### src/rtl/exe_stage_pkg.sv
// Shared widths, ALU opcodes and helpers for the execute stage.
package exe_stage_pkg;

    localparam int DATA_W = 8;
    localparam int PC_W   = 12;
    localparam int REG_W  = 3;
    localparam int OP_W   = 4;

    localparam logic [OP_W-1:0] OP_ADD  = 4'h0;
    localparam logic [OP_W-1:0] OP_ADDC = 4'h1;
    localparam logic [OP_W-1:0] OP_SUB  = 4'h2;
    localparam logic [OP_W-1:0] OP_SUBC = 4'h3;
    localparam logic [OP_W-1:0] OP_AND  = 4'h4;
    localparam logic [OP_W-1:0] OP_OR   = 4'h5;
    localparam logic [OP_W-1:0] OP_XOR  = 4'h6;
    localparam logic [OP_W-1:0] OP_PASS = 4'h7;
    localparam logic [OP_W-1:0] OP_ADDI = 4'h8;
    localparam logic [OP_W-1:0] OP_SUBI = 4'h9;
    localparam logic [OP_W-1:0] OP_ANDI = 4'hA;
    localparam logic [OP_W-1:0] OP_ORI  = 4'hB;
    localparam logic [OP_W-1:0] OP_SHL  = 4'hC;
    localparam logic [OP_W-1:0] OP_SHR  = 4'hD;
    localparam logic [OP_W-1:0] OP_BZ   = 4'hE;
    localparam logic [OP_W-1:0] OP_BC   = 4'hF;

    function automatic logic is_branch(input logic [OP_W-1:0] op);
        return (op == OP_BZ) || (op == OP_BC);
    endfunction

    function automatic logic uses_imm(input logic [OP_W-1:0] op);
        return (op == OP_ADDI) || (op == OP_SUBI) || (op == OP_ANDI) || (op == OP_ORI);
    endfunction

    // MEM-stage result is younger than WB, so it wins when both match.
    function automatic logic [DATA_W-1:0] fwd_sel(
        input logic [REG_W-1:0]  addr,
        input logic [DATA_W-1:0] reg_data,
        input logic              mem_wr,
        input logic [REG_W-1:0]  mem_rd,
        input logic [DATA_W-1:0] mem_data,
        input logic              wb_wr,
        input logic [REG_W-1:0]  wb_rd,
        input logic [DATA_W-1:0] wb_data
    );
        if (mem_wr && (mem_rd == addr)) return mem_data;
        if (wb_wr && (wb_rd == addr))   return wb_data;
        return reg_data;
    endfunction

endpackage

### src/rtl/alu8.sv
// Combinational 8-bit ALU with 9-bit internal arithmetic; bit 8 is carry/borrow.
module alu8
    import exe_stage_pkg::*;
(
    input  logic [DATA_W-1:0] a,
    input  logic [DATA_W-1:0] b,
    input  logic [OP_W-1:0]   op,
    input  logic              cin,
    output logic [DATA_W-1:0] result,
    output logic              cout
);

    logic [DATA_W:0] wide;
    logic [DATA_W:0] a_ext;
    logic [DATA_W:0] b_ext;
    logic [DATA_W:0] c_ext;

    assign a_ext = {1'b0, a};
    assign b_ext = {1'b0, b};
    assign c_ext = {{DATA_W{1'b0}}, cin};

    always_comb begin
        wide = '0;
        case (op)
            OP_ADD, OP_ADDI: wide = a_ext + b_ext;
            OP_ADDC:         wide = a_ext + b_ext + c_ext;
            // Wrapped 9-bit difference: bit 8 set exactly when A < B + Cin.
            OP_SUB, OP_SUBI: wide = a_ext - b_ext;
            OP_SUBC:         wide = a_ext - b_ext - c_ext;
            OP_AND, OP_ANDI: wide = {1'b0, a & b};
            OP_OR,  OP_ORI:  wide = {1'b0, a | b};
            OP_XOR:          wide = {1'b0, a ^ b};
            OP_PASS:         wide = b_ext;
            OP_SHL:          wide = {a, 1'b0};
            OP_SHR:          wide = {a[0], 1'b0, a[DATA_W-1:1]};
            default:         wide = '0;
        endcase
        result = wide[DATA_W-1:0];
        cout   = wide[DATA_W];
    end

endmodule

### src/rtl/exe_stage.sv
// Execute stage: operand forwarding, ALU, C/Z flag registers, branch resolve
// and the EXE/MEM pipeline register.
module exe_stage
    import exe_stage_pkg::*;
(
    input  logic              clk,
    input  logic              rst,
    input  logic              regWr_IN,
    input  logic              memRd_IN,
    input  logic              memWr_IN,
    input  logic              cWr_IN,
    input  logic              zWr_IN,
    input  logic [OP_W-1:0]   aluOp_IN,
    input  logic [REG_W-1:0]  rd_IN,
    input  logic [REG_W-1:0]  rs_IN,
    input  logic [REG_W-1:0]  rt_IN,
    input  logic [DATA_W-1:0] regData1_IN,
    input  logic [DATA_W-1:0] regData2_IN,
    input  logic [DATA_W-1:0] immConst_IN,
    input  logic [DATA_W-1:0] brDisp_IN,
    input  logic [PC_W-1:0]   pcPlus1_IN,
    input  logic              memRegWr,
    input  logic [REG_W-1:0]  memRd,
    input  logic [DATA_W-1:0] memData,
    input  logic              wbRegWr,
    input  logic [REG_W-1:0]  wbRd,
    input  logic [DATA_W-1:0] wbData,
    input  logic              flush,
    output logic              regWr_OUT,
    output logic              memRd_OUT,
    output logic              memWr_OUT,
    output logic [REG_W-1:0]  rd_OUT,
    output logic [DATA_W-1:0] aluResult_OUT,
    output logic [DATA_W-1:0] storeData_OUT,
    output logic              brTaken_OUT,
    output logic [PC_W-1:0]   brTarget_OUT,
    output logic              carry_OUT,
    output logic              zero_OUT
);

    logic [REG_W-1:0]  src_addr [2];
    logic [DATA_W-1:0] src_data [2];
    logic [DATA_W-1:0] fwd_data [2];

    assign src_addr[0] = rs_IN;
    assign src_addr[1] = rt_IN;
    assign src_data[0] = regData1_IN;
    assign src_data[1] = regData2_IN;

    genvar gi;
    generate
        for (gi = 0; gi < 2; gi++) begin : g_fwd
            assign fwd_data[gi] = fwd_sel(src_addr[gi], src_data[gi],
                                          memRegWr, memRd, memData,
                                          wbRegWr, wbRd, wbData);
        end
    endgenerate

    logic [DATA_W-1:0] op_a;
    logic [DATA_W-1:0] op_b;
    logic [DATA_W-1:0] alu_result;
    logic              alu_cout;
    logic              branch;
    logic              br_cond;
    logic [PC_W-1:0]   br_target;

    assign op_a = fwd_data[0];
    assign op_b = uses_imm(aluOp_IN) ? immConst_IN : fwd_data[1];

    alu8 u_alu (
        .a      (op_a),
        .b      (op_b),
        .op     (aluOp_IN),
        .cin    (carry_OUT),
        .result (alu_result),
        .cout   (alu_cout)
    );

    // Branches read the flag registers as left by the previous instruction.
    assign branch    = is_branch(aluOp_IN);
    assign br_cond   = (aluOp_IN == OP_BZ) ? zero_OUT : carry_OUT;
    assign br_target = pcPlus1_IN + {{(PC_W-DATA_W){brDisp_IN[DATA_W-1]}}, brDisp_IN};

    always_ff @(posedge clk or posedge rst) begin
        if (rst) begin
            regWr_OUT     <= 1'b0;
            memRd_OUT     <= 1'b0;
            memWr_OUT     <= 1'b0;
            rd_OUT        <= '0;
            aluResult_OUT <= '0;
            storeData_OUT <= '0;
            brTaken_OUT   <= 1'b0;
            brTarget_OUT  <= '0;
            carry_OUT     <= 1'b0;
            zero_OUT      <= 1'b0;
        end else if (flush) begin
            regWr_OUT     <= 1'b0;
            memRd_OUT     <= 1'b0;
            memWr_OUT     <= 1'b0;
            rd_OUT        <= '0;
            aluResult_OUT <= '0;
            storeData_OUT <= '0;
            brTaken_OUT   <= 1'b0;
            brTarget_OUT  <= '0;
        end else begin
            regWr_OUT     <= regWr_IN & ~branch;
            memRd_OUT     <= memRd_IN & ~branch;
            memWr_OUT     <= memWr_IN & ~branch;
            rd_OUT        <= rd_IN;
            aluResult_OUT <= alu_result;
            storeData_OUT <= fwd_data[1];
            brTaken_OUT   <= branch & br_cond;
            brTarget_OUT  <= br_target;
            if (cWr_IN && !branch) carry_OUT <= alu_cout;
            if (zWr_IN && !branch) zero_OUT  <= (alu_result == '0);
        end
    end

endmodule
### config.mk
export PLATFORM = ihp-sg13g2
export DESIGN_NAME = exe_stage
export DESIGN_NICKNAME = d
export VERILOG_FILES = /design/src/rtl/exe_stage_pkg.sv /design/src/rtl/alu8.sv /design/src/rtl/exe_stage.sv
export SDC_FILE = /design/constraint.sdc
export NUM_CORES = 1
export LEC_CHECK = 0
export ABC_AREA = 1
export BUFFER_PORTS_ARGS = -buffer_cell sg13g2_buf_2
export CORE_MARGIN = 30
export CORE_UTILIZATION = 50
export CTS_CLUSTER_DIAMETER = 80
export DETAILED_ROUTE_END_ITERATION = 12
export GPL_TIMING_DRIVEN = 0
export HOLD_SLACK_MARGIN = 0.03
export PLACE_DENSITY = 0.77
export SLEW_MARGIN = 20
export SYNTH_ARGS = -nofsm -noshare
export SYNTH_HDL_FRONTEND = slang
export SYNTH_SLANG_ARGS = --single-unit
### constraint.sdc
create_clock -name clk -period 6.4 [get_ports clk]
set_clock_uncertainty 0.15 [all_clocks]
set_input_delay 0.96 -clock clk [delete_from_list [all_inputs] [get_ports clk]]
set_output_delay 0.96 -clock clk [all_outputs]
set_load 0.03 [all_outputs]
======== Yosys cells after proc, flatten, opt, wreduce, memory -nomap -nowiden ========
Index checks and enable logic that the tools add are counted.
word-level totals
  register bits after elaboration ......... 37
  output and inout bits ................... 37
  logic and storage cells ................. 87
cells by class
  add/subtract/negate cells ............... 5
  equal/unequal tests ..................... 19
  mux-type cells .......................... 25
  bitwise logic cells ..................... 9
  reduce and logical (&&, ||, !) cells .... 19
operators by type and width
  operator            number
  $pmux 9 s10         1
  $mux 8              11
  $eq 4x4->1 const B  8
  $eq 4x3->1 const B  4
  $add 12x12->12      1
  $eq 3x3->1          4
  $mux 12             1
  $mux 1              11
  $add 8x8->9         1
  $add 9x1->9         1
  $sub 8x8->9         1
  $sub 9x1->9         1
  $and 8x8->8         1
  $eq 4x2->1 const B  2
  $logic_not 8->1     1
  $or 8x8->8          1
  $reduce_or 2->1     4
  $xor 8x8->8         1
  $logic_and 1x1->1   6
  $and 1x1->1         4
  $eq 4x1->1 const B  1
  $logic_not 4->1     1
  $logic_or 1x1->1    4
  $reduce_and 2->1    2
  3 further kinds     4

======== Depth between registers and ports, before layout ========
Gate-level depths: netlist (run 1).
  depth in word-level cells ............... 11
  mapped depth ............................ 29
  mapped depth without buffers ............ 29

======== Modules after synthesis ========
Synthesis (run 1) repeated with hierarchy kept, for this count alone.
unflattened totals
  cells, all modules ...................... 550
  area, all modules ....................... 6244.6 um^2
modules (own cells, without submodules)
  module     instances  cells an instance  area an instance (um^2)
  exe_stage  1          290                3998.9
  alu8       1          260                2245.7

======== Worst setup path before layout (run 1) ========
Ideal clock, no wire load.
  kind .................................... input to register
  start ................................... input port memRd[1]
  end ..................................... register zero_OUT
  library setup time ...................... 0.117 ns
  data arrival time ....................... 2.711 ns
  data required time ...................... 6.133 ns
  setup slack ............................. 3.422 ns
  cell stages on the path ................. 26
  buffers on the path ..................... 2
  path through ............................ inv_1 -> nand2_1 -> o21ai_1 -> a21oi_1 -> nand2_2 -> inv_2 -> buf_4 -> a22oi_1 -> buf_4 -> xor2_1 -> o21ai_1 -> nand2_2 -> nand2_1 -> nand2_2 -> nand2_1 -> nand2_2 -> nand2_2 -> nand2_2 -> nand2_1 -> nand2_2 -> nand3_1 -> nor2_1 -> nand2_1 -> nor2_2 -> nand2_2 -> nand2_2
between the ends
  word-level cells in the longest chain between the ends .. 9
ends and longest elaborated chain
  element                                     RTL line                text
  start, declared                             exe_stage.sv:23         input logic [REG_W-1:0] memRd,
  $eq 3x3->1                                  exe_stage_pkg.sv:45     if (mem_wr && (mem_rd == addr)) return mem_data;
  $logic_and 1x1->1                           exe_stage_pkg.sv:45
  $mux 1                                      exe_stage_pkg.sv:45
  $mux 8                                      exe_stage_pkg.sv:46     if (wb_wr && (wb_rd == addr)) return wb_data;
  $mux 8                                      exe_stage.sv:68         assign op_b = uses_imm(aluOp_IN) ? immConst_IN : fwd_data[1];
  $sub 8x8->9 or $add 8x8->9 (tied branches)  --
  $sub 9x1->9 or $add 9x1->9 (tied branches)  alu8.sv:29, alu8.sv:26
  $pmux 9 s10 (*)                             alu8.sv:24              case (op)
  $logic_not 8->1 (*)                         exe_stage.sv:115        if (zWr_IN && !branch) zero_OUT <= (alu_result == '0);
  end signal, assigned                        exe_stage.sv:115
  end, declared                               exe_stage.sv:38         output logic zero_OUT
Mark *: on every way between the ends. The rest lies on a longest branch, timed or not.
A chain may end at the register's enable or synchronous reset.

======== Worst setup path after layout (run 1) ========
  start ................................... input port memRd[0]
  end ..................................... register zero_OUT
The elaborated chain is that of the path after synthesis.

==> results.md, run 1 <==
Status:
- The flow ran to the end, and the final reports show no timing, DRC or antenna violations.

Clock network:
- The clock root buffer is sg13g2_buf_4.
- Counting the buffers created by CTS gives 9.
- The hold buffer count at CTS is 0.
- The H-tree was split into 3 levels.
- TritonCTS built the clock tree.
- The clock reaches the later pin of the worst-skew pair after 230 ps.
- After clock tree synthesis, the repair step resized 0 gates.
- The post-CTS repair timing setup buffer count is 0.
- Clock-pin slew was measured on the worst setup and hold paths at 40 ps.
- The clock passes through at most 2 buffers.
- The clock sink total is 37.

Power:
- Of the total power, the share spent switching nets is 0.3007.
- In this run the static leakage power is 320.4 nW.
- The final total power is slightly below 0.7 mW.
- The internal portion of the total power is 0.4804 mW.
- Of the total power, registers draw 0.498.
- The share of total power dissipated in the clock network is 0.150.
- The power spent charging and discharging nets is 0.2067 mW.
- The worst IR drop on VDD is ~2500 uV.
- Of the total power, combinational logic draws 0.352.
- In this run the power density over the cells is 87.97 nW/um2.

Floorplanning:
- The number of rows in the core area is 29.
- The vertical extent of the die is between 150 and 200 um.
- For this configuration, the core starts out at a cell density of 0.5194.
- For this design the top-level I/O count stands at around 130.
- The flow inserted 0 tap cells.
- The core region is 12,420 um2.
- The die area is 30,130 um2.
- The width of the die is 173.6 um.

Logic synthesis:
- Synthesis produced a netlist with a net count of 659.
- The area share of the leading cell type in the synthesized netlist is 0.2810.
- The netlist uses 32 different library cells.
- The mux cell area share after synthesis is 0.
- Ranked by total cell area, the synthesized netlist is headed by sg13g2_dfrbpq_1 (28%), sg13g2_nand2_1 (13%), sg13g2_nand3_1 (6.0%).
- Of the total synthesized cell area, the portion taken by XOR and XNOR cells is 0.05176.
- The gate count after technology mapping is 570.
- By count the netlist is led by sg13g2_nand2_1 (118), sg13g2_inv_1 (66), sg13g2_nor2_1 (49).
- The complex-gate fraction of the synthesized area is 0.1611.
- The most used flip-flop cell after synthesis is sg13g2_dfrbpq_1.
- The portion of the post-synthesis area used by sequential elements is 0.2810.
- Of the total synthesized cell area, the portion taken by AND, OR, NAND and NOR gates is 0.4237.
- The synthesized area per cell is 11.32 um2.
- The cell with the most instances after synthesis is sg13g2_nand2_1.
- The number of synthesis warnings is 1.
- The cell area after synthesis is between 6000 and 7000 um2.
- The largest area contributor in the netlist is sg13g2_dfrbpq_1.
- By area, the combinational part of the netlist is dominated by simple AND/OR/NAND/NOR gates.
- The number of flip-flops and latches in the synthesized netlist is 37.

GRT:
- The global route total overflow is 0.
- The initial antenna violation count was 0.
- The first-pass GRT wire length is 25,990 um.
- Entering global routing, the biggest net connects 9 pins.
- The overall global routing resource usage is 0.07453.
- The via count of the first global-routing pass is around 3,800.

Detailed routing:
- The aggregate routed wire length is 17,380 um.
- The first-pass iteration count of the detailed router is 5.
- The routed length per placed instance is 24.17 um.
- In the detailed route, the total length drawn on Metal4 is 576 um.
- The number of violations reported at the end of detailed-routing iteration 0 is 214.
- Detailed routing placed a total of 7789 um of wire on Metal3.
- In the routed design, unresolved DRC markers number 0.
- The mean number of vias per cell is 5.711.
- The final antenna-violating net count is 0.
- In the final routing, the length of wire on Metal2 measures around 9000 um.
- The routed layout has 4,106 vias.

STA:
- The number of max-fanout violations in the final report is 0.
- The number of max-slew violations in the final report is 0.
- Dividing the final minimum period by the clock period gives 0.5287.
- Based on the critical path, the design can be clocked at up to 295.5 MHz.
- The final setup violation count is 0.
- The worst path in the final design needs a cycle of 3384 ps, including I/O delays and setup.
- Adding up every negative setup slack in the final design gives 0 ps.
- The transition time at the pin with the least slew margin is 331.4 ps.
- Headroom to the max-slew limit came out at 0.8678.
- Setup repair after global routing left no endpoint under its margin.
- The number of endpoints with negative hold slack in the final report is 0.

Placement:
- The final estimated routing congestion in global placement is 0.5878.
- The port buffer count is 123.
- After legalization and detailed placement, the total HPWL measured 15,340 um.

Final layout:
- The area added between synthesis and finish is 21.15%.
- Summing all flip-flop and latch instances after layout gives around 1800 um2.
- Of the cells placed in the final design, the portion with a size suffix greater than 1 is 0.2754.
- 0 antenna diodes ended up in the layout.
- After filler insertion, the fill cell instance count of the layout stands at 735.
- The net count of the finished layout is 807.
- Summing all multi-input logic gate instances after layout gives 4106 um2.

Critical path:
- On the critical path, the stage with the largest delay is an instance of sg13g2_xor2_1.
- The data required time of the critical path is about 6400 ps.
- By instance count, the cell type seen most on the critical path is sg13g2_nand2_2.
- Along the worst path, the maximum fanout reaches 8.
- The worst path buffer plus inverter count is 4.
- At the worst endpoint, the arrival time is 3350 ps.
- The cell type group with the largest total delay on the critical path is simple AND/OR/NAND/NOR gates.
- On the worst path, the slowest cell contributes a delay of 250 ps.
- The element type at the critical path start is an input port.
- The worst setup path is captured at a register.
- The critical path is of the in -> reg type.

Job:
- The tool flagged a number of max-cap violations equal to 0.

Min path:
- The type of the tightest min-delay check is reg -> reg.
==> tightest hold or removal path, cell delays in order, from the launching register on <==
cell	delay [ps]
sg13g2_dfrbpq_1	190
sg13g2_nand2_1	60
sg13g2_nand2_2	40
==> area by class of cell <==
class | instances | area share
multi-input combinational | 448 | 0.5254
sequential | 37 | 0.2319
timing repair buffer | 137 | 0.1558
inverter | 75 | 0.05572
clock buffer | 9 | 0.01672
buffer | 10 | 0.01231
clock inverter | 3 | 0.002090
==> metal layers <==
layer	global-route usage	vias up	part of all wire
Metal5	0	-	0
Metal3	0.1198	123	0.45
Metal2	0.1843	1819	0.52
Metal1	-	2164	-
Metal4	0.001160	0	0.033
==> final timing paths <==
kind / start / end / slack (ps) / cells past startpoint
worst min-delay path: zero_OUT / zero_OUT / 180 / 2
worst min register to register: zero_OUT / zero_OUT / 180 / 2
max in group asynchronous: rst / storeData_OUT[5] / 4730 / 4
worst max register to register: carry_OUT / zero_OUT / 4650 / 14
min in group asynchronous: rst / storeData_OUT[7] / 840 / 2
worst max-delay path: memRd[0] / zero_OUT / 3020 / 26
==> power by group through the flow <==
stage | clock, mW | sequential [mW] | combinational (mW)
2_1_floorplan | 0 | 0.366 | 0.145
3_3_place_gp | 0 | 0.345 | 0.232
3_5_place_dp | 0 | 0.345 | 0.241
4_1_cts | 0.106 | 0.342 | 0.242
5_1_grt | 0.115 | 0.343 | 0.267
6_report | 0.103 | 0.342 | 0.242
==> through the flow <==
| step | area (um2) | utilization | hold WS [ps] | setup WS [ps] | instances |
|---|---|---|---|---|---|
| 6_report | 7815 | 0.6293 | 176.3 | 3016 | 719 |
| 5_1_grt | 7815 | 0.6293 | 196.9 | 2805 | 719 |
| 4_1_cts | 7815 | 0.6293 | 180.4 | 3070 | 719 |
| 3_5_place_dp | 7668 | 0.6175 | 166.7 | 2840 | 707 |
| 3_3_place_gp | 7566 | 0.6093 | 164.2 | 2978 | 693 |
| 2_1_floorplan | 6450 | - | 230.8 | 3422 | 570 |
==> kinds of logic (layout without fill, tap and decap cells) <==
group	after synthesis	count (layout)
compound gates	105	105
simple gates	320	320
buf+inv	85	234
flops	37	37
xor+xnor	23	23
==> layout by cell type (no fill, tap or decap), types with 31 or more instances in the layout <==
| cell | Yosys | layout |
|---|---|---|
| sg13g2_buf_2 | 1 | 124 |
| sg13g2_nand2_1 | 118 | 118 |
| sg13g2_inv_1 | 66 | 69 |
| sg13g2_nor2_1 | 49 | 49 |
| sg13g2_nand3_1 | 43 | 43 |
| sg13g2_a21oi_1 | 39 | 39 |
| sg13g2_o21ai_1 | 38 | 38 |
| sg13g2_dfrbpq_1 | 37 | 37 |
| sg13g2_nand2_2 | 31 | 31 |
==> sequential cells by signal, summed over array words and instances, names as in the netlist <==
| register | flops |
|---|---|
| carry_OUT | 1 |
| memWr_OUT | 1 |
| brTarget_OUT | 12 |
| brTaken_OUT | 1 |
| zero_OUT | 1 |
| rd_OUT | 3 |
| aluResult_OUT | 8 |
| storeData_OUT | 8 |
| memRd_OUT | 1 |
| regWr_OUT | 1 |
Power figures use the tool's default switching activity.
==> run 2: changes to the inputs <==
CORE_UTILIZATION = 49   (was 50)
PLACE_DENSITY = 0.79   (was 0.77)
clock period = 3.1 ns   (was 6.4 ns; I/O delays follow)
==> results.md, run 2 (same netlist as run 1, synthesis figures left out) <==
STA:
- The number of endpoints with negative hold slack in the final report was 0.
- The headroom to the max-slew limit is 0.8552.
- Once routing completed, OpenROAD measured the worst setup slack at between 200 and 300 ps.
- The clock period minus final worst setup slack is 2815 ps.
- The maximum achievable frequency is 355.3 MHz.
- The number of max-slew violations in the final report is 0.
- Setup total negative slack on the finished layout was measured at 0 ps.
- The tightest hold path in the finished design has a slack of between 150 and 200 ps.
- Setup repair after global routing left no endpoint under its margin.
- The fraction of the cycle the final worst path needs is 0.9079.
- For the pin with the worst max-slew slack, the measured transition is roughly 360 ps.
- The number of max-fanout violations in the final report came to 0.
- Setup violations remaining at the end of the flow were counted as 0.

Final layout:
- The library cell used most frequently in the layout, excluding fill and tap cells, is sg13g2_buf_2.
- The area of combinational cells with multiple inputs is just over 4000 um2.
- The register with the most flip-flops is brTarget_OUT.
- For this run, the share of the core covered by cells in the final layout is 0.6032.
- The filler-free cell count of the finished design is 719.
- In the layout the commonest cells are sg13g2_buf_2 (124), sg13g2_nand2_1 (118), sg13g2_inv_1 (69).
- For this run, the post-layout net count is 807.
- The largest registers in the layout are brTarget_OUT (12), aluResult_OUT (8), storeData_OUT (8).
- The area added between synthesis and finish is 21.15%.
- The register area is 1813 um2.
- The repair_antennas step left the layout with diodes totalling 0.
- The fraction of final layout cells with drive strength greater than 1 is 0.2754.
- After filler insertion, the fill cell instance count of the layout stands at around 800.
- The register with the most flip-flops in the layout has 12 of them.
- The area of all placed cells without fillers is 7815 um2.

Floorplanning:
- The width of the die is 174.7 um.
- The number of rows in the core area is 30.
- The floorplan core area is around 13,000 um2.
- Pin placement for this block handled 126 I/O pins.
- The initial utilization of the core area, before any placement, comes to 0.4979.
- The die area is 30,530 um2.
- The vertical extent of the die is 174.7 um.
- The tapcell count is 0.

Job:
- The tool flagged a number of max-cap violations equal to 0.

Placement:
- Once detailed placement completed, the half-perimeter wirelength came to 15,380 um.
- The placement-stage cell area is between 7000 and 8000 um2.
- The final estimated routing congestion in global placement is 0.5907.
- Before CTS, the worst setup slack after placement is 50.49 ps.
- Including well taps, the total number of placed cells is slightly above 700.
- Input and output buffers added on the ports amount to 123.

Critical path:
- For the worst setup path, the data required time is between 3000 and 4000 ps.
- Tracing the worst setup path back leads to its startpoint at memRd[0].
- By instance count, the cell type seen most on the critical path is sg13g2_nand2_2.
- The startpoint identified for the worst register-to-register timing path is carry_OUT.
- The worst register-to-register path ends at zero_OUT.
- The worst path buffer plus inverter count is 4.
- The element type at the critical path start is an input port.
- Among cell families on the critical path, the largest total delay comes from simple AND/OR/NAND/NOR gates.
- The length in cells of the worst reg-to-reg path is 14.
- The critical path's slowest cell is sg13g2_xor2_1.
- The critical path data arrival time is 2770 ps.
- The minimum setup slack among reg-to-reg paths is around 1400 ps.
- The maximum fanout along the worst path is 8.
- The path type of the worst setup path is in -> reg.
- STA classifies the critical path endpoint as a register.
- The largest stage delay on the critical path is 240 ps.

Power:
- In this run the power density over the cells is ~180 nW/um2.
- Of the total power, the share spent switching nets is 0.2990.
- The worst-case IR drop observed on VDD is 3880 uV.
- The share of power burned in registers is 0.499.
- The analysis attributes to net switching a power of 0.4233 mW.
- Of the total power, combinational logic draws 0.353.
- The analysis attributes to cell leakage a power of 352.8 nW.
- The share of total power dissipated in the clock network is 0.148.
- Internal power comes to 0.9918 mW.
- The final total power is 1.415 mW.

Min path:
- The tightest min-delay check is of the reg -> reg type.
- The hold path startpoint is zero_OUT.
- The endpoint with the worst hold slack is zero_OUT.
- The worst hold path stage count is 2.

Clock network:
- Post-CTS timing repair inserted 0 buffers for setup.
- Counting every sink on the clock net gives 37.
- Clock-pin slew was measured on the worst setup and hold paths at around 40 ps.
- The clock root buffer is sg13g2_buf_4.
- Gates resized during post-CTS repair numbered 0.
- The TritonCTS clock tree is built.
- The number of buffers inserted during clock tree synthesis is 9.
- Buffers inserted to repair hold after CTS numbered 0.
- The later pin in the worst-skew pair is clocked with a latency of 220 ps.
- The clock tree synthesis step divided the H-tree into 3 levels.
- No sink is reached through more buffers than the 2 on the longest clock path.

Detailed routing:
- The final antenna-violating net count is 0.
- The first routing iteration left approximately 210 violations.
- After detailed routing, the number of remaining DRC violations is 0.
- For this run, the detailed router's first-pass iteration total came to 4.
- The routed design has 17,400 um of wire.
- Summing over every cut layer, the via total after detailed routing is slightly above 4,000.
- The routed length per placed instance is 24.19 um.
- After detailed routing, the number of vias per cell comes to roughly 5.7.

Status:
- The run finished with clean final reports.

GRT:
- The first-pass GRT wire length is approximately 26,000 um.
- The global route total overflow is 0.
- The via count of the first global-routing pass came to 3,929.
- For this run, the total global-route usage over all layers was measured as 0.07429.
- The initial antenna violation count is 0.
- Entering global routing, the biggest net connects 9 pins.
## run 2: worst register-to-register path, delay by kind of cell, from the launching register on
family                 cells  stage delay [ps]
AO/OA/AOI/OAI              2              200
flip-flops                 1              220
AND/OR/NAND/NOR           11              970
buffers and inverters      1               90
## run 2: how the worst max path moves through the flow
stage | end | depth (start not counted)
2_1_floorplan | zero_OUT | 26
3_3_place_gp | zero_OUT | 22
3_5_place_dp | zero_OUT | 26
4_1_cts | zero_OUT | 26
5_1_grt | zero_OUT | 29
6_report | zero_OUT | 26
## run 2: power groups by stage
stage / sequential, mW / combinational [mW] / clock (mW)
after detailed placement: 0.713 / 0.498 / 0
final: 0.706 / 0.500 / 0.209
after floorplan: 0.756 / 0.298 / 0
after CTS: 0.706 / 0.500 / 0.218
after global routing: 0.708 / 0.550 / 0.235
after global placement: 0.713 / 0.479 / 0
## run 2: final cells by class
class	count	area share
inverters	75	0.05572
plain buffers	10	0.01231
clock inverters	3	0.002090
repair buffers	137	0.1558
flip-flops and latches	37	0.2319
multi-input cells	448	0.5254
clock buffers	9	0.01672
## run 2: routing by layer
metal   track usage  routed length [um]  share of wire  vias up
Metal1            -                   -              -     2163
Metal2       0.1828                8926           0.51     1799
Metal3       0.1204                7817           0.45      110
Metal4    0.0007235                 652          0.037        0
Metal5            0                   0              0        -
==> run 3: changes to the inputs <==
CORE_ASPECT_RATIO = 1.25   (was not set)
REMOVE_ABC_BUFFERS = 1   (was not set)
==> results.md, run 3 (same netlist as run 1, synthesis figures left out) <==
GRT:
- The first global-routing pass estimated 26,170 um of wire.
- Entering global routing, the biggest net connects 9 pins.
- The initial antenna violation count is 0.
- Global routing finished with a remaining overflow of 0.
- The via count of the first global-routing pass is 3,790.
- In the global route stage, overall resource usage came out at 0.07609.

Final layout:
- The number of antenna diodes in the final layout is 0.
- Leaving out fill and tap cells, the most frequent cells in the layout are sg13g2_buf_2 (125), sg13g2_nand2_1 (118), sg13g2_inv_1 (69).
- The register with the most flip-flops is brTarget_OUT.
- Once layout is done, the placed cells without fillers occupy 7773 um2.
- Compared with the post-synthesis result, the final layout area differs by 20.51%.
- The largest registers in the layout are brTarget_OUT (12), aluResult_OUT (8), storeData_OUT (8).
- The register with the most flip-flops in the layout has 12 of them.
- The commonest non-fill, non-tap cell in the layout is sg13g2_buf_2.
- The net count of the finished layout is 804.
- After filler insertion, the fill cell instance count of the layout stands at 754.
- The fraction of final layout cells with drive strength greater than 1 is 0.2737.

STA:
- At the pin with the least slew margin, the transition time is 358.6 ps.
- Setup repair after global routing left no endpoint under its margin.
- Static timing analysis puts the maximum clock frequency at 347.1 MHz.
- Setup violations remaining at the end of the flow were counted as 0.
- The clock period minus final worst setup slack is 2881 ps.
- The number of max-slew violations in the final report was 0.
- The final sum of negative setup slack is 0 ps.
- The number of endpoints with negative hold slack in the final report was 0.
- Measured against its own limit, the worst slew margin works out to 0.8570.
- The number of max-fanout violations in the final report is 0.
- In the finished design, the share of the clock period the worst path needs comes to 0.9294.
- The slack of the critical path is 218.8 ps.

Job:
- Max-cap violations in this run came to 0.

Placement:
- The final estimated routing congestion in global placement is 0.5757.
- In this run the cell area measured after placement is between 7000 and 8000 um2.
- OpenSTA, run right after detailed placement, puts the worst setup slack at 35.26 ps.
- The half-perimeter wire length of the detailed placement result is 15,440 um.
- Buffers placed on the I/O ports in this run total 125.

Status:
- The run finished with clean final reports.

Critical path:
- The maximum fanout along the worst path is 7.
- The largest individual stage delay along the critical path comes from the cell sg13g2_xor2_1.
- By instance count, the cell type seen most on the critical path is sg13g2_nand2_2.
- For this run, the slowest stage of the critical path takes approximately 340 ps.
- The worst setup path is launched from an input port.
- The path type of the worst setup path is in -> reg.
- The cell type group with the largest total delay on the critical path is simple AND/OR/NAND/NOR gates.
- The critical path data arrival time is 2850 ps.
- The worst path buffer plus inverter count is 3.
- The data required time of the critical path is 3070 ps.
- STA classifies the critical path endpoint as a register.

Floorplanning:
- The floorplan core area is 12,750 um2.
- The width of the die is 162.6 um.
- The floorplan has 33 rows.
- The die is 188.3 um tall.
- The I/O pin count is 126.
- The starting density of the core is 0.5058.
- Across the placement rows, the number of tap cells is 0.
- The die area is 30,620 um2.

Min path:
- The tightest min-delay check is of the reg -> reg type.

Detailed routing:
- The detailed-routed wire length on Metal4 is slightly above 1000 um.
- The count of nets left with antenna violations once routing finished came out at 0.
- The routed layout has 4,142 vias.
- In the routed layout, each cell is associated on average with a via count of 5.785.
- The number of violations reported at the end of detailed-routing iteration 0 is a little under 300.
- The first-pass iteration count of the detailed router is 4.
- The total length of routed Metal3 wires is 7005 um.
- Summed over all layers, the routed wires come to 17,660 um.
- The routed length per placed instance is 24.67 um.
- The residual DRC count is 0.
- The topmost layer with routed signal wires is Metal4.
- The post-route Metal2 wirelength is 9647 um.

Power:
- Dividing total power by cell area gives a power density of 183.9 nW/um2.
- The analysis attributes to cell leakage a power of between 300 and 400 nW.
- The worst-case IR drop observed on VDD is 4056 uV.

Clock network:
- The TritonCTS clock tree is built.
- The clock transition at the registers of the reported paths is approximately 40 ps.
- After clock tree synthesis, the setup repair step added 0 buffers.
- The number of resized instances in the post-cts repair step is 0.
- In this run the deepest clock path goes through 2 buffers.
- For this design, the sink count on the clock tree is 37.
- The clock insertion delay at the later pin of the skew report is 230 ps.
- The clock root buffer is sg13g2_buf_4.
- Buffers inserted during clock tree synthesis total 9.
- After clock tree synthesis, the flow added hold-fix buffers numbering 0.
- The number of H-tree levels is 3.
-- run 3: cell types whose count changed in the layout (fill, tap and decap cells not counted) --
cell and delta:
sg13g2_buf_2 +1, sg13g2_buf_1 -1, sg13g2_buf_4 -3
-- run 3: cell type report --
cell class                 count  area, um2  share of cell area
inverter                      75      435.5             0.05602
multi-input combinational    448       4106              0.5282
sequential                    37       1813              0.2332
timing repair buffer         144       1272              0.1636
clock buffer                   9      130.6             0.01681
clock inverter                 3      16.33            0.002101
-- run 3: final timing paths --
| check | start | end | slack, ps | cells after the start |
|---|---|---|---|---|
| worst max-delay path | rs_IN[0] | zero_OUT | 220 | 25 |
| worst min-delay path | zero_OUT | zero_OUT | 180 | 2 |
| worst max register to register | carry_OUT | zero_OUT | 1440 | 13 |
| worst min register to register | zero_OUT | zero_OUT | 180 | 2 |
| max in group asynchronous | rst | brTarget_OUT[1] | 1750 | 5 |
| min in group asynchronous | rst | storeData_OUT[3] | 520 | 3 |
-- run 3: tightest hold or removal path: stages (launching register included) --
cell and delay [ps]:
sg13g2_dfrbpq_1 200, sg13g2_nand2_1 60, sg13g2_nand2_2 50
-- run 3: power breakdown --
part           internal (mW)  total (mW)  switching [mW]
clock                  0.109       0.227           0.118
combinational          0.182       0.496           0.314
sequential             0.698       0.706         0.00849
-- run 3: layer usage --
layer / track usage / up-vias
Metal1: - / 2156
Metal2: 0.2082 / 1813
Metal3: 0.1050 / 173
Metal4: 0.002017 / 0
Metal5: 0 / -
-- run 3: per-stage QoR --
| stage | util | std cells | total power, mW | hold slack, ps |
|---|---|---|---|---|
| 3_5_place_dp | 0.5980 | 704 | 1.208 | 171.3 |
| 3_3_place_gp | 0.5871 | 685 | 1.187 | 169.8 |
| 5_1_grt | 0.6095 | 716 | 1.506 | 209.9 |
| 4_1_cts | 0.6095 | 716 | 1.435 | 185.6 |
| 2_1_floorplan | - | 560 | 1.048 | 230.8 |
| 6_report | 0.6095 | 716 | 1.430 | 184.6 |
